==> src/rtl/dm_pkg.sv <==
// dm_pkg: dmcontrol bit positions and hartsel helpers shared by the debug-module control files
package dm_pkg;
    localparam int HALTREQ         = 31;
    localparam int RESUMEREQ       = 30;
    localparam int HARTRESET       = 29;
    localparam int ACKHAVERESET    = 28;
    localparam int HASEL           = 26;
    localparam int HARTSELLO_HI    = 25;
    localparam int HARTSELLO_LO    = 16;
    localparam int HARTSELHI_HI    = 15;
    localparam int HARTSELHI_LO    = 6;
    localparam int SETRESETHALTREQ = 3;
    localparam int CLRRESETHALTREQ = 2;
    localparam int NDMRESET        = 1;
    localparam int DMACTIVE        = 0;
    localparam int HARTSEL_MAX_W   = 20;

    // Reassemble the 20-bit hartsel from its split hi/lo dmcontrol fields.
    function automatic logic [HARTSEL_MAX_W-1:0] get_hartsel(input logic [31:0] w);
        return {w[HARTSELHI_HI:HARTSELHI_LO], w[HARTSELLO_HI:HARTSELLO_LO]};
    endfunction

    // Scatter a 20-bit hartsel back into the dmcontrol hi/lo field positions.
    function automatic logic [31:0] put_hartsel(input logic [HARTSEL_MAX_W-1:0] h);
        logic [31:0] w;
        w = '0;
        w[HARTSELLO_HI:HARTSELLO_LO] = h[9:0];
        w[HARTSELHI_HI:HARTSELHI_LO] = h[19:10];
        return w;
    endfunction
endpackage

==> src/rtl/dm_control_unit_if.sv <==
// dm_control_unit_if: DMI-side dmcontrol write/readback bundle between register decoder and control unit
interface dm_control_unit_if;
    logic        dmi_wr;
    logic [31:0] dmi_wdata;
    logic [31:0] dmcont_reg;

    modport master (output dmi_wr, dmi_wdata, input dmcont_reg);
    modport slave  (input dmi_wr, dmi_wdata, output dmcont_reg);
endinterface

==> src/rtl/dm_hartsel_decode.sv <==
// dm_hartsel_decode: hartsel (plus optional hart-array mask) to per-hart selection mask and nonexistent flag
module dm_hartsel_decode
    import dm_pkg::*;
#(
    parameter int NHARTS = 4
) (
    input  logic [HARTSEL_MAX_W-1:0] hartsel_i,
    input  logic [NHARTS-1:0]        mask_i,
    output logic [NHARTS-1:0]        sel_o,
    output logic                     nonexistent_o
);
    // One-hot decode of the selected index, widened by the array mask.
    always_comb begin
        sel_o = mask_i;
        for (int i = 0; i < NHARTS; i++) begin
            if (hartsel_i == HARTSEL_MAX_W'(i)) sel_o[i] = 1'b1;
        end
    end

    assign nonexistent_o = 32'(hartsel_i) >= 32'(NHARTS);
endmodule

==> src/rtl/dm_control_unit.sv <==
// dm_control_unit: registered dmcontrol driving per-hart halt/resume/reset requests and sticky status.
// Optional hart-array selection is built when DM_HART_ARRAY_EN is defined (adds hawindow_i).
module dm_control_unit
    import dm_pkg::*;
#(
    parameter int NHARTS    = 4,
    parameter int HARTSEL_W = 10
) (
    input  logic                clk_i,
    input  logic                rst_ni,
    dm_control_unit_if.slave    dmi,
`ifdef DM_HART_ARRAY_EN
    input  logic [NHARTS-1:0]   hawindow_i,
`endif
    output logic [NHARTS-1:0]   halt_req_o,
    output logic [NHARTS-1:0]   resume_req_o,
    output logic [NHARTS-1:0]   hart_reset_o,
    output logic                ndmreset_o,
    output logic [NHARTS-1:0]   resethaltreq_o,
    input  logic [NHARTS-1:0]   hart_halted_i,
    input  logic [NHARTS-1:0]   resume_ack_i,
    input  logic [NHARTS-1:0]   hart_reset_done_i,
    output logic                sel_nonexistent_o,
    output logic                any_halted_o,
    output logic                all_halted_o,
    output logic                any_resumeack_o,
    output logic                all_resumeack_o,
    output logic                any_havereset_o,
    output logic                all_havereset_o
);
    logic                     dmactive_q, dmactive_d, ndmreset_q, ndmreset_d, act;
    logic [HARTSEL_W-1:0]     hartsel_q, hartsel_d;
    logic [NHARTS-1:0]        halt_q, halt_d, pend_q, pend_d, rack_q, rack_d;
    logic [NHARTS-1:0]        haverst_q, haverst_d, rhr_q, rhr_d, hrst_q, hrst_d;
    logic [NHARTS-1:0]        mask_wr, mask_lat, sel_wr, sel_lat;
    logic [HARTSEL_MAX_W-1:0] hs_mask, hs_wr, hs_lat;
    logic [31:0]              w, rd;
    logic                     wr, hasel_rd, nonexist_lat, resume_ok, rd_halt, rd_hrst;
    logic                     unused_wr_nonexist, unused_bits;

    assign wr        = dmi.dmi_wr;
    assign w         = dmi.dmi_wdata;
    // Only HARTSEL_W low bits of hartsel are implemented; the rest read and act as zero.
    assign hs_mask   = HARTSEL_MAX_W'((64'd1 << HARTSEL_W) - 64'd1);
    assign hs_wr     = get_hartsel(w) & hs_mask;
    assign hs_lat    = HARTSEL_MAX_W'(hartsel_q);
    assign resume_ok = w[RESUMEREQ] & ~w[HALTREQ];

`ifdef DM_HART_ARRAY_EN
    logic              hasel_q, hasel_d;
    logic [NHARTS-1:0] hamask_q, hamask_d;

    // The array mask is refreshed from the sideband window on every hasel=1 write.
    always_comb begin
        hasel_d  = act & (wr ? w[HASEL] : hasel_q);
        hamask_d = ~act ? '0 : (wr & w[HASEL]) ? hawindow_i : hamask_q;
    end

    // Hart-array selection state.
    always_ff @(posedge clk_i or negedge rst_ni) begin
        if (!rst_ni) begin
            hasel_q  <= 1'b0;
            hamask_q <= '0;
        end else begin
            hasel_q  <= hasel_d;
            hamask_q <= hamask_d;
        end
    end

    // A write applies the mask it loads in the same cycle.
    assign mask_wr     = w[HASEL] ? hawindow_i : '0;
    assign mask_lat    = hasel_q ? hamask_q : '0;
    assign hasel_rd    = hasel_q;
    assign unused_bits = ^{w[27], w[5:4]};
`else
    assign mask_wr     = '0;
    assign mask_lat    = '0;
    assign hasel_rd    = 1'b0;
    assign unused_bits = ^{w[27], w[HASEL], w[5:4]};
`endif

    dm_hartsel_decode #(.NHARTS(NHARTS)) u_dec_wr (
        .hartsel_i     (hs_wr),
        .mask_i        (mask_wr),
        .sel_o         (sel_wr),
        .nonexistent_o (unused_wr_nonexist)
    );

    dm_hartsel_decode #(.NHARTS(NHARTS)) u_dec_lat (
        .hartsel_i     (hs_lat),
        .mask_i        (mask_lat),
        .sel_o         (sel_lat),
        .nonexistent_o (nonexist_lat)
    );

    // Next state: write effects on the selected harts, hart acks, and wholesale clear while inactive.
    always_comb begin
        act        = wr ? w[DMACTIVE] : dmactive_q;
        dmactive_d = act;
        ndmreset_d = act & (wr ? w[NDMRESET] : ndmreset_q);
        hartsel_d  = ~act ? '0 : wr ? hs_wr[HARTSEL_W-1:0] : hartsel_q;
        halt_d     = halt_q;
        pend_d     = pend_q;
        rack_d     = rack_q;
        haverst_d  = haverst_q;
        rhr_d      = rhr_q;
        hrst_d     = hrst_q;
        for (int i = 0; i < NHARTS; i++) begin
            if (resume_ack_i[i] & pend_q[i]) begin
                pend_d[i] = 1'b0;
                rack_d[i] = 1'b1;
            end
            if (wr & sel_wr[i]) begin
                halt_d[i] = w[HALTREQ];
                hrst_d[i] = w[HARTRESET];
                if (resume_ok & hart_halted_i[i]) begin
                    rack_d[i] = 1'b0;
                    pend_d[i] = 1'b1;
                end
                if (w[ACKHAVERESET]) haverst_d[i] = 1'b0;
                if (w[CLRRESETHALTREQ]) rhr_d[i] = 1'b0;
                if (w[SETRESETHALTREQ]) rhr_d[i] = 1'b1;
            end
            if (hart_reset_done_i[i]) haverst_d[i] = 1'b1;
        end
        if (!act) begin
            halt_d    = '0;
            pend_d    = '0;
            rack_d    = '0;
            haverst_d = '0;
            rhr_d     = '0;
            hrst_d    = '0;
        end
    end

    // Control and per-hart state registers.
    always_ff @(posedge clk_i or negedge rst_ni) begin
        if (!rst_ni) begin
            dmactive_q <= 1'b0;
            ndmreset_q <= 1'b0;
            hartsel_q  <= '0;
            halt_q     <= '0;
            pend_q     <= '0;
            rack_q     <= '0;
            haverst_q  <= '0;
            rhr_q      <= '0;
            hrst_q     <= '0;
        end else begin
            dmactive_q <= dmactive_d;
            ndmreset_q <= ndmreset_d;
            hartsel_q  <= hartsel_d;
            halt_q     <= halt_d;
            pend_q     <= pend_d;
            rack_q     <= rack_d;
            haverst_q  <= haverst_d;
            rhr_q      <= rhr_d;
            hrst_q     <= hrst_d;
        end
    end

    // Readback: per-hart fields come from the single hart at hartsel; write-1 bits read 0.
    always_comb begin
        rd_halt = 1'b0;
        rd_hrst = 1'b0;
        for (int i = 0; i < NHARTS; i++) begin
            if (hs_lat == HARTSEL_MAX_W'(i)) begin
                rd_halt = halt_q[i];
                rd_hrst = hrst_q[i];
            end
        end
        rd            = put_hartsel(hs_lat);
        rd[HALTREQ]   = rd_halt;
        rd[HARTRESET] = rd_hrst;
        rd[HASEL]     = hasel_rd;
        rd[NDMRESET]  = ndmreset_q;
        rd[DMACTIVE]  = dmactive_q;
    end

    assign dmi.dmcont_reg    = rd;
    assign halt_req_o        = halt_q;
    assign resume_req_o      = pend_q;
    assign hart_reset_o      = hrst_q;
    assign resethaltreq_o    = rhr_q;
    assign ndmreset_o        = ndmreset_q;
    assign sel_nonexistent_o = dmactive_q & nonexist_lat;
    assign any_halted_o      = dmactive_q & |(sel_lat & hart_halted_i);
    assign all_halted_o      = dmactive_q & |sel_lat & &(~sel_lat | hart_halted_i);
    assign any_resumeack_o   = dmactive_q & |(sel_lat & rack_q);
    assign all_resumeack_o   = dmactive_q & |sel_lat & &(~sel_lat | rack_q);
    assign any_havereset_o   = dmactive_q & |(sel_lat & haverst_q);
    assign all_havereset_o   = dmactive_q & |sel_lat & &(~sel_lat | haverst_q);
endmodule

==> src/flat_wrapper.sv <==
// flat-port wrapper written by rule: the top's interface ports become plain ports
module dm_control_unit_flat import dm_pkg::*;
#(
    parameter int NHARTS    = 4,
    parameter int HARTSEL_W = 10
)
  (clk_i, rst_ni, halt_req_o, resume_req_o, hart_reset_o, ndmreset_o, resethaltreq_o, hart_halted_i, resume_ack_i, hart_reset_done_i, sel_nonexistent_o, any_halted_o, all_halted_o, any_resumeack_o, all_resumeack_o, any_havereset_o, all_havereset_o, dmi_dmi_wr, dmi_dmi_wdata, dmi_dmcont_reg);
  dm_control_unit_if dmi_i ();
  input  logic clk_i;
  input  logic rst_ni;
  output logic [NHARTS-1:0] halt_req_o;
  output logic [NHARTS-1:0] resume_req_o;
  output logic [NHARTS-1:0] hart_reset_o;
  output logic ndmreset_o;
  output logic [NHARTS-1:0] resethaltreq_o;
  input  logic [NHARTS-1:0] hart_halted_i;
  input  logic [NHARTS-1:0] resume_ack_i;
  input  logic [NHARTS-1:0] hart_reset_done_i;
  output logic sel_nonexistent_o;
  output logic any_halted_o;
  output logic all_halted_o;
  output logic any_resumeack_o;
  output logic all_resumeack_o;
  output logic any_havereset_o;
  output logic all_havereset_o;
  input wire logic [$bits(dmi_i.dmi_wr)-1:0] dmi_dmi_wr;
  input wire logic [$bits(dmi_i.dmi_wdata)-1:0] dmi_dmi_wdata;
  output wire logic [$bits(dmi_i.dmcont_reg)-1:0] dmi_dmcont_reg;
  assign dmi_i.dmi_wr = dmi_dmi_wr;
  assign dmi_i.dmi_wdata = dmi_dmi_wdata;
  assign dmi_dmcont_reg = dmi_i.dmcont_reg;
  dm_control_unit #(.NHARTS(NHARTS), .HARTSEL_W(HARTSEL_W)) u_core (.clk_i(clk_i), .rst_ni(rst_ni), .dmi(dmi_i), .halt_req_o(halt_req_o), .resume_req_o(resume_req_o), .hart_reset_o(hart_reset_o), .ndmreset_o(ndmreset_o), .resethaltreq_o(resethaltreq_o), .hart_halted_i(hart_halted_i), .resume_ack_i(resume_ack_i), .hart_reset_done_i(hart_reset_done_i), .sel_nonexistent_o(sel_nonexistent_o), .any_halted_o(any_halted_o), .all_halted_o(all_halted_o), .any_resumeack_o(any_resumeack_o), .all_resumeack_o(all_resumeack_o), .any_havereset_o(any_havereset_o), .all_havereset_o(all_havereset_o));
endmodule
==> config.mk <==
export PLATFORM = ihp-sg13g2
export DESIGN_NAME = dm_control_unit_flat
export DESIGN_NICKNAME = d
export VERILOG_FILES = /design/src/rtl/dm_pkg.sv /design/src/rtl/dm_control_unit_if.sv /design/src/rtl/dm_hartsel_decode.sv /design/src/rtl/dm_control_unit.sv /design/src/flat_wrapper.sv
export SDC_FILE = /design/constraint.sdc
export NUM_CORES = 1
export LEC_CHECK = 0
export BUFFER_PORTS_ARGS = -buffer_cell sg13g2_buf_4
export CAP_MARGIN = 15
export CORE_MARGIN = 20
export CORE_UTILIZATION = 43
export CTS_CLUSTER_DIAMETER = 30
export DETAILED_ROUTE_END_ITERATION = 8
export PLACE_DENSITY = 0.88
export SLEW_MARGIN = 30
export SYNTH_ARGS = -nofsm -noshare
export SYNTH_HDL_FRONTEND = slang
export SYNTH_SLANG_ARGS = --single-unit
==> constraint.sdc <==
create_clock -name clk_i -period 1.05 [get_ports clk_i]
set_input_delay 0.21 -clock clk_i [delete_from_list [all_inputs] [get_ports clk_i]]
set_output_delay 0.21 -clock clk_i [all_outputs]
set_load 0.01 [all_outputs]
==> metrics.yaml, run 1 <==
clock_network:
  cts_buffers: 9
  clockBufferDepth: 2
  path_clk_slew_ps: 40
  clk_latency_ps: 230
  numClockSinks: 36
  clockRootBuffer: "buf_4"
  ctsHoldBuffers: 0
  cts_tree: "done"
  htree_num_levels: 3
logic_synthesis:
  synth.distinct_cells: 25
  synth_ff_type: "dfrbpq_1"
  synth-seq-area-share: 0.495
  postSynthAreaPerCell_sq_um: 16.3
  synth_area_sq_um: 3560
  synthCells: 219
  ys_ff_latch: 36
  yosysWarnings: 1
critical_path:
  rr_endpoint: "u_core.haverst_q[1]"
  reg2regPathDepth: 6
  critPathMostFrequentCell: "buf_4"
  cp_slowest_stage_delay_ps: 200
  cp_slowest_cell: "dfrbpq_2"
  rrSetupSlack_ps: 70
  crit_chain: "nor4_2, nand3_1, buf_4, nor2b_2, buf_4"
  critPathBufInv: 2
  critPathRequiredTime_ps: 840
  rr_startpoint: "u_core.dmactive_q"
  start_kind: "register"
  cp_max_fo: 3
  crit_family: "simple AND/OR/NAND/NOR gates"
  endpoint_kind: "output pin"
  arrival_ps: 970
  crit_type: "reg -> out"
global_route:
  antenna_found_initial: 0
  gr-total-overflow: 0
  grt_max_degree: 9
  grt_pass1_vias: 1888
  grt_pass1_wl_mm: 13.3
  grt_usage: 0.0719
floorplan:
  die-area_sq_um: 17200
  die_x_um: 131
  chipHeight_um: 131
  nWellTaps: 0
  pin_count: 103
  fp-row-count: 23
  initial_core_util: 0.451
  core_area_sq_um: 7890
status:
  violations: "negative setup slack"
  status: "finished with violations"
cells_and_area:
  antenna_cells: 0
  n_fill_cell: 427
  layout.nets: 377
  fin_util: 0.636
  multiInputGateArea_sq_um: 1520
  seqCellArea_sq_um: 1770
  drive_gt1_frac: 0.331
  area_growth_pct: 40.9
power_and_ir_drop:
  seq_power_share: 0.658
  p_sw_frac: 0.172
  powerDensity_nw_per_um2: 582
  comb_power_share: 0.124
  p_clk_frac: 0.218
  p_total_mw: 2.92
  p_leak_nw: 210
  vdd_drop_max_mv: 7.82
  power.internal_mw: 2.42
  p_sw_mw: 0.501
placement:
  pre_cts_ws_ps: -178
  gp_congestion: 0.538
  port_buffers: 70
  hpwl_mm: 7.45
timing:
  period_needed_ps: 1180
  drv_fanout: 0
  timing.final.ws_setup_ps: -134
  hold_violations: 0
  skew_ps: 2.68
  tightest_slew_ps: 228
  maxSlewViolCount: 0
  rsz0062_at_grt: "yes"
  timing.final.crit_share: 1.13
  relSlewSlack: 0.909
  setup_viol: 9
  max_freq_mhz: 844
  timing.hold.ws_ps: 157
hold_path:
  whs_path_depth: 2
  holdCritStartpoint: "dmi_dmi_wr"
  holdCritPathClass: "in -> reg"
  holdPathEnd: "u_core.hartsel_q[3]"
routing:
  drt-initial-drc-count: 106
  dr_wl_metal4_um: 207
  wl_mm: 8.89
  wl_metal3_mm: 3.61
  firstDrtPassIters: 4
  via_per_inst: 5.56
  route.detailed.drc: 0
  wl_metal2_mm: 5.07
  routedWlPerCell_um: 26.8
  vias: 1846
  drtAntennaViolNets: 0
run:
  max_cap_violations: 0
## cells in the final DEF, fill, tap and decap left out
cell type / netlist / final
buf_4: 4 / 79
buf_1: 32 / 37
dfrbpq_1: 36 / 31
a21oi_1: 26 / 26
nand2_1: 25 / 24
tielo: 1 / 18
nand3_1: 17 / 17
o21ai_1: 16 / 16
nand2b_1: 15 / 15
buf_2: 1 / 11
nor2b_1: 14 / 10
nor4_2: 4 / 6
inv_1: 1 / 5
nor2_1: 5 / 5
and2_1: 5 / 5
mux4_1: 5 / 5
dfrbpq_2: 0 / 5
nor2b_2: 0 / 4
nor4_1: 4 / 2
buf_8: 0 / 2
nand2b_2: 1 / 1
or3_1: 1 / 1
or4_1: 1 / 1
or2_1: 1 / 1
nand2_2: 0 / 1
or4_2: 1 / 1
nor3_1: 1 / 1
nand4_1: 1 / 1
and4_1: 1 / 1
## how the worst max path moves through the flow
stage,cells past startpoint,startpoint,slack (ps),to
detailed placement,6,dmi_dmi_wdata[22],-180,u_core.resume_req_o[3]
global placement,6,dmi_dmi_wdata[22],-130,u_core.rack_q[3]
global route,5,u_core.hartsel_q[3],-210,any_havereset_o
floorplan,4,u_core.hartsel_q[0],10,any_halted_o
CTS,5,u_core.hartsel_q[5],-140,all_havereset_o
finish,5,u_core.hartsel_q[3],-130,all_havereset_o
## flip-flops by register name, summed over array words and instances (netlist names)
name	flops
u_core.halt_req_o	4
u_core.dmactive_q	1
u_core.haverst_q	4
u_core.ndmreset_o	1
u_core.hartsel_q	10
u_core.rack_q	4
u_core.hart_reset_o	4
u_core.resethaltreq_o	4
u_core.resume_req_o	4
## final cells by class
| type | instances | area share |
|---|---|---|
| timing repair buffer | 120 | 0.285 |
| inverter | 1 | 0.00108 |
| tie | 18 | 0.0260 |
| sequential | 36 | 0.353 |
| clock inverter | 4 | 0.00434 |
| clock buffer | 9 | 0.0260 |
| multi-input combinational | 144 | 0.304 |
## cells in the mapped netlist, types with 4 or more instances
cell | count | area, sq um
and2_1 | 5 | 45.4
o21ai_1 | 16 | 145
mux4_1 | 5 | 191
nor4_2 | 4 | 87.1
a21oi_1 | 26 | 236
nand2b_1 | 15 | 136
nand3_1 | 17 | 154
buf_4 | 4 | 58.1
dfrbpq_1 | 36 | 1760
nand2_1 | 25 | 181
buf_1 | 32 | 232
nor4_1 | 4 | 43.5
nor2b_1 | 14 | 127
nor2_1 | 5 | 36.3
## stage by stage
stage          area [sq um]  std cells  TNS (ps)
4_1_cts                5010        332     -1160
6_report               5020        332     -1040
2_1_floorplan          3680        236         0
5_1_grt                5020        332     -1810
3_3_place_gp           4800        318     -2040
3_5_place_dp           4800        318     -2540
## power by group through the flow
stage / Sequential (mW) / Clock, mW / Combinational (mW)
final: 1.92 / 0.636 / 0.362
after global routing: 1.92 / 0.698 / 0.394
after CTS: 1.92 / 0.647 / 0.360
after detailed placement: 1.93 / 0 / 0.349
after global placement: 1.93 / 0 / 0.340
after floorplan: 1.93 / 0 / 0.158
## metal layers
metal   track usage  vias up  share of wire
Metal5            0        -              0
Metal4            0        0          0.023
Metal3        0.107       43           0.41
Metal2        0.192      831           0.57
Metal1            -      972              -
## cell families (layout without fill, tap and decap cells)
logic type,Yosys count,in the layout,share of synthesized area
simple gates,97,97,0.256
compound gates,42,42,0.107
buf+inv,38,134,0.0856
flops,36,36,0.495
mux,5,5,0.0535
other cells,1,18,0.00204
## repair_timing
action                     in CTS  in global routing
setup endpoints to repair       9                  9
setup buffers                   1                  0
cloned                          0                  0
pin swaps                       2                  2
gates resized for setup        11                  2
Power figures use the tool's default switching activity.
==> inputs of run 2 (changes only) <==
Settings changed: PLACE_DENSITY 0.88 to 0.82.
==> run 2 against run 1 <==
  * The flow still finishes with violations (negative setup slack)
  * Design area decreased by 0.14%
  * Wire length is 4.6% lower
  * Clock skew down 0.64 ps
  * Power about the same
  * Setup slack worse by 32 ps
  * Combinational power grew 1%
  * Highest routed layer unchanged
  * Sequential share of layout area down 0.094 points
==> metrics.yaml, run 2 (same netlist as run 1, synthesis figures left out) <==
routing:
  via_per_inst: 5.46
  routedWlPerCell_um: 25.8
  wl_mm: 8.48
  route.detailed.drc: 0
  drtAntennaViolNets: 0
  firstDrtPassIters: 4
  vias: 1790
  drt-initial-drc-count: 74
cells_and_area:
  antenna_cells: 0
  finalInstanceArea_sq_um: 5010
  most-common-layout-cells: "79 x buf_4, 35 x buf_1, 35 x dfrbpq_1"
  top_register: "u_core.hartsel_q"
  largest_register_ffs: 10
  final_cell_count_no_fill: 328
  drive_gt1_frac: 0.320
  layout.nets: 373
  area_growth_pct: 40.7
  mostFrequentLayoutCell: "buf_4"
global_route:
  grt_pass1_vias: 1880
  top_usage_layer: "Metal2"
  grt_usage: 0.0685
  grt_pass1_wl_mm: 12.8
  grtUsagemetal3: 0.105
  antenna_found_initial: 0
  grt_max_degree: 9
  grtUsagemetal2: 0.179
  grt_use_metal4: 0
  gr-total-overflow: 0
power_and_ir_drop:
  p_sw_frac: 0.173
  powerDensity_nw_per_um2: 583
  p_clk_frac: 0.219
  p_sw_mw: 0.504
  comb_power_share: 0.125
  seq_power_share: 0.655
  vdd_drop_max_mv: 7.23
  power.internal_mw: 2.42
  p_leak_nw: 218
critical_path:
  endpoint_kind: "output pin"
  critPathRequiredTime_ps: 840
  arrival_ps: 1010
  start_kind: "register"
  cp_slowest_stage_delay_ps: 190
  cp_max_fo: 3
  critPathBufInv: 2
  crit_type: "reg -> out"
  critPathMostFrequentCell: "buf_4"
  crit_family: "simple AND/OR/NAND/NOR gates"
  crit_chain: "nor4_2, nand3_1, buf_4, nor2b_2, buf_4"
  cp_slowest_cell: "dfrbpq_2"
timing:
  timing.final.ws_setup_ps: -166
  timing.final.crit_share: 1.16
  maxSlewViolCount: 0
  rsz0062_at_grt: "yes"
  tightest_slew_ps: 237
  drv_fanout: 0
  setup_viol: 9
  period_needed_ps: 1220
  hold_violations: 0
  max_freq_mhz: 822
  relSlewSlack: 0.905
  skew_ps: 2.04
clock_network:
  clockRootBuffer: "buf_4"
  cts_buffers: 9
  path_clk_slew_ps: 40
  htree_num_levels: 3
  clk_latency_ps: 220
  numClockSinks: 36
  clockBufferDepth: 2
  cts_tree: "done"
floorplan:
  chipHeight_um: 131
  die_x_um: 131
  initial_core_util: 0.451
  nWellTaps: 0
  pin_count: 103
  core_area_sq_um: 7890
  fp-row-count: 23
  die-area_sq_um: 17200
placement:
  port_buffers: 70
  gp_congestion: 0.541
  hpwl_mm: 7.15
  place_area_sq_um: 4800
  dp.cells: 315
run:
  max_cap_violations: 0
status:
  status: "finished with violations"
  violations: "negative setup slack"
hold_path:
  holdCritPathClass: "in -> reg"
==> run 2: cell count changes in the layout (fill, tap and decap cells not counted) <==
cell,before,now
buf_1,37,35
buf_2,11,7
buf_8,2,4
dfrbpq_1,31,35
dfrbpq_2,5,1
nor2b_1,10,9
nor2b_2,4,5
==> run 2: path summary, 6_finish.rpt <==
path,to,start,slack [ps],cells after the start
setup / recovery,all_halted_o,u_core.hartsel_q[5],-170,5
hold / removal,u_core.hartsel_q[3],dmi_dmi_wdata[19],150,3
setup reg to reg,u_core.haverst_q[1],u_core.dmactive_q,110,6
hold reg to reg,u_core.resethaltreq_o[1],u_core.resethaltreq_o[1],310,2
max in group asynchronous,u_core.hart_reset_o[3],rst_ni,550,2
min in group asynchronous,u_core.haverst_q[0],rst_ni,200,1
==> run 2: timing repair <==
| action | 4_1_cts | 5_1_grt |
|---|---|---|
| setup buffers | 0 | 0 |
| setup endpoints to repair | 9 | 9 |
| pin swaps | 2 | 0 |
| resized for setup | 6 | 4 |
| hold buffers | 0 | 0 |
==> run 2: power by group through the flow <==
| stage | registers [mW] | clock network [mW] | logic [mW] |
|---|---|---|---|
| 2_1_floorplan | 1.93 | 0 | 0.158 |
| 3_3_place_gp | 1.93 | 0 | 0.347 |
| 3_5_place_dp | 1.93 | 0 | 0.354 |
| 4_1_cts | 1.91 | 0.652 | 0.363 |
| 5_1_grt | 1.91 | 0.704 | 0.397 |
| 6_report | 1.91 | 0.640 | 0.366 |
==> run 2: worst register-to-register path: cells and delay by family (launching register included) <==
kind                   cells  stage delay, ps
and+or+nand+nor            1             140
AOI/OAI and AO/OA          3             210
buffers and inverters      2             240
DFF                        1             230
==> run 2: through the flow <==
step	setup WS (ps)	power [mW]	setup TNS, ps	hold WS (ps)	util
final	-166	2.92	-1380	152	0.635
after detailed placement	-163	2.29	-2640	296	0.609
after global routing	-233	3.01	-1950	148	0.635
after CTS	-162	2.93	-1370	148	0.633
after global placement	-140	2.28	-2300	293	0.609
after floorplan	14.5	2.09	0	298	-
==> run 2: cell type report <==
cell class	instances	area [sq um]
fill	402	2880
sequential	36	1770
multi-input combinational	144	1530
timing repair buffer	116	1430
clock buffer	9	131
tie	18	131
clock inverter	4	21.8
inverter	1	5.44
==> run 2: per-layer routing <==
layer	share of wire	vias to the layer above	wire length (um)
Metal1	-	959	-
Metal2	0.55	796	4660
Metal3	0.44	35	3690
Metal4	0.014	0	121
Metal5	0	-	0
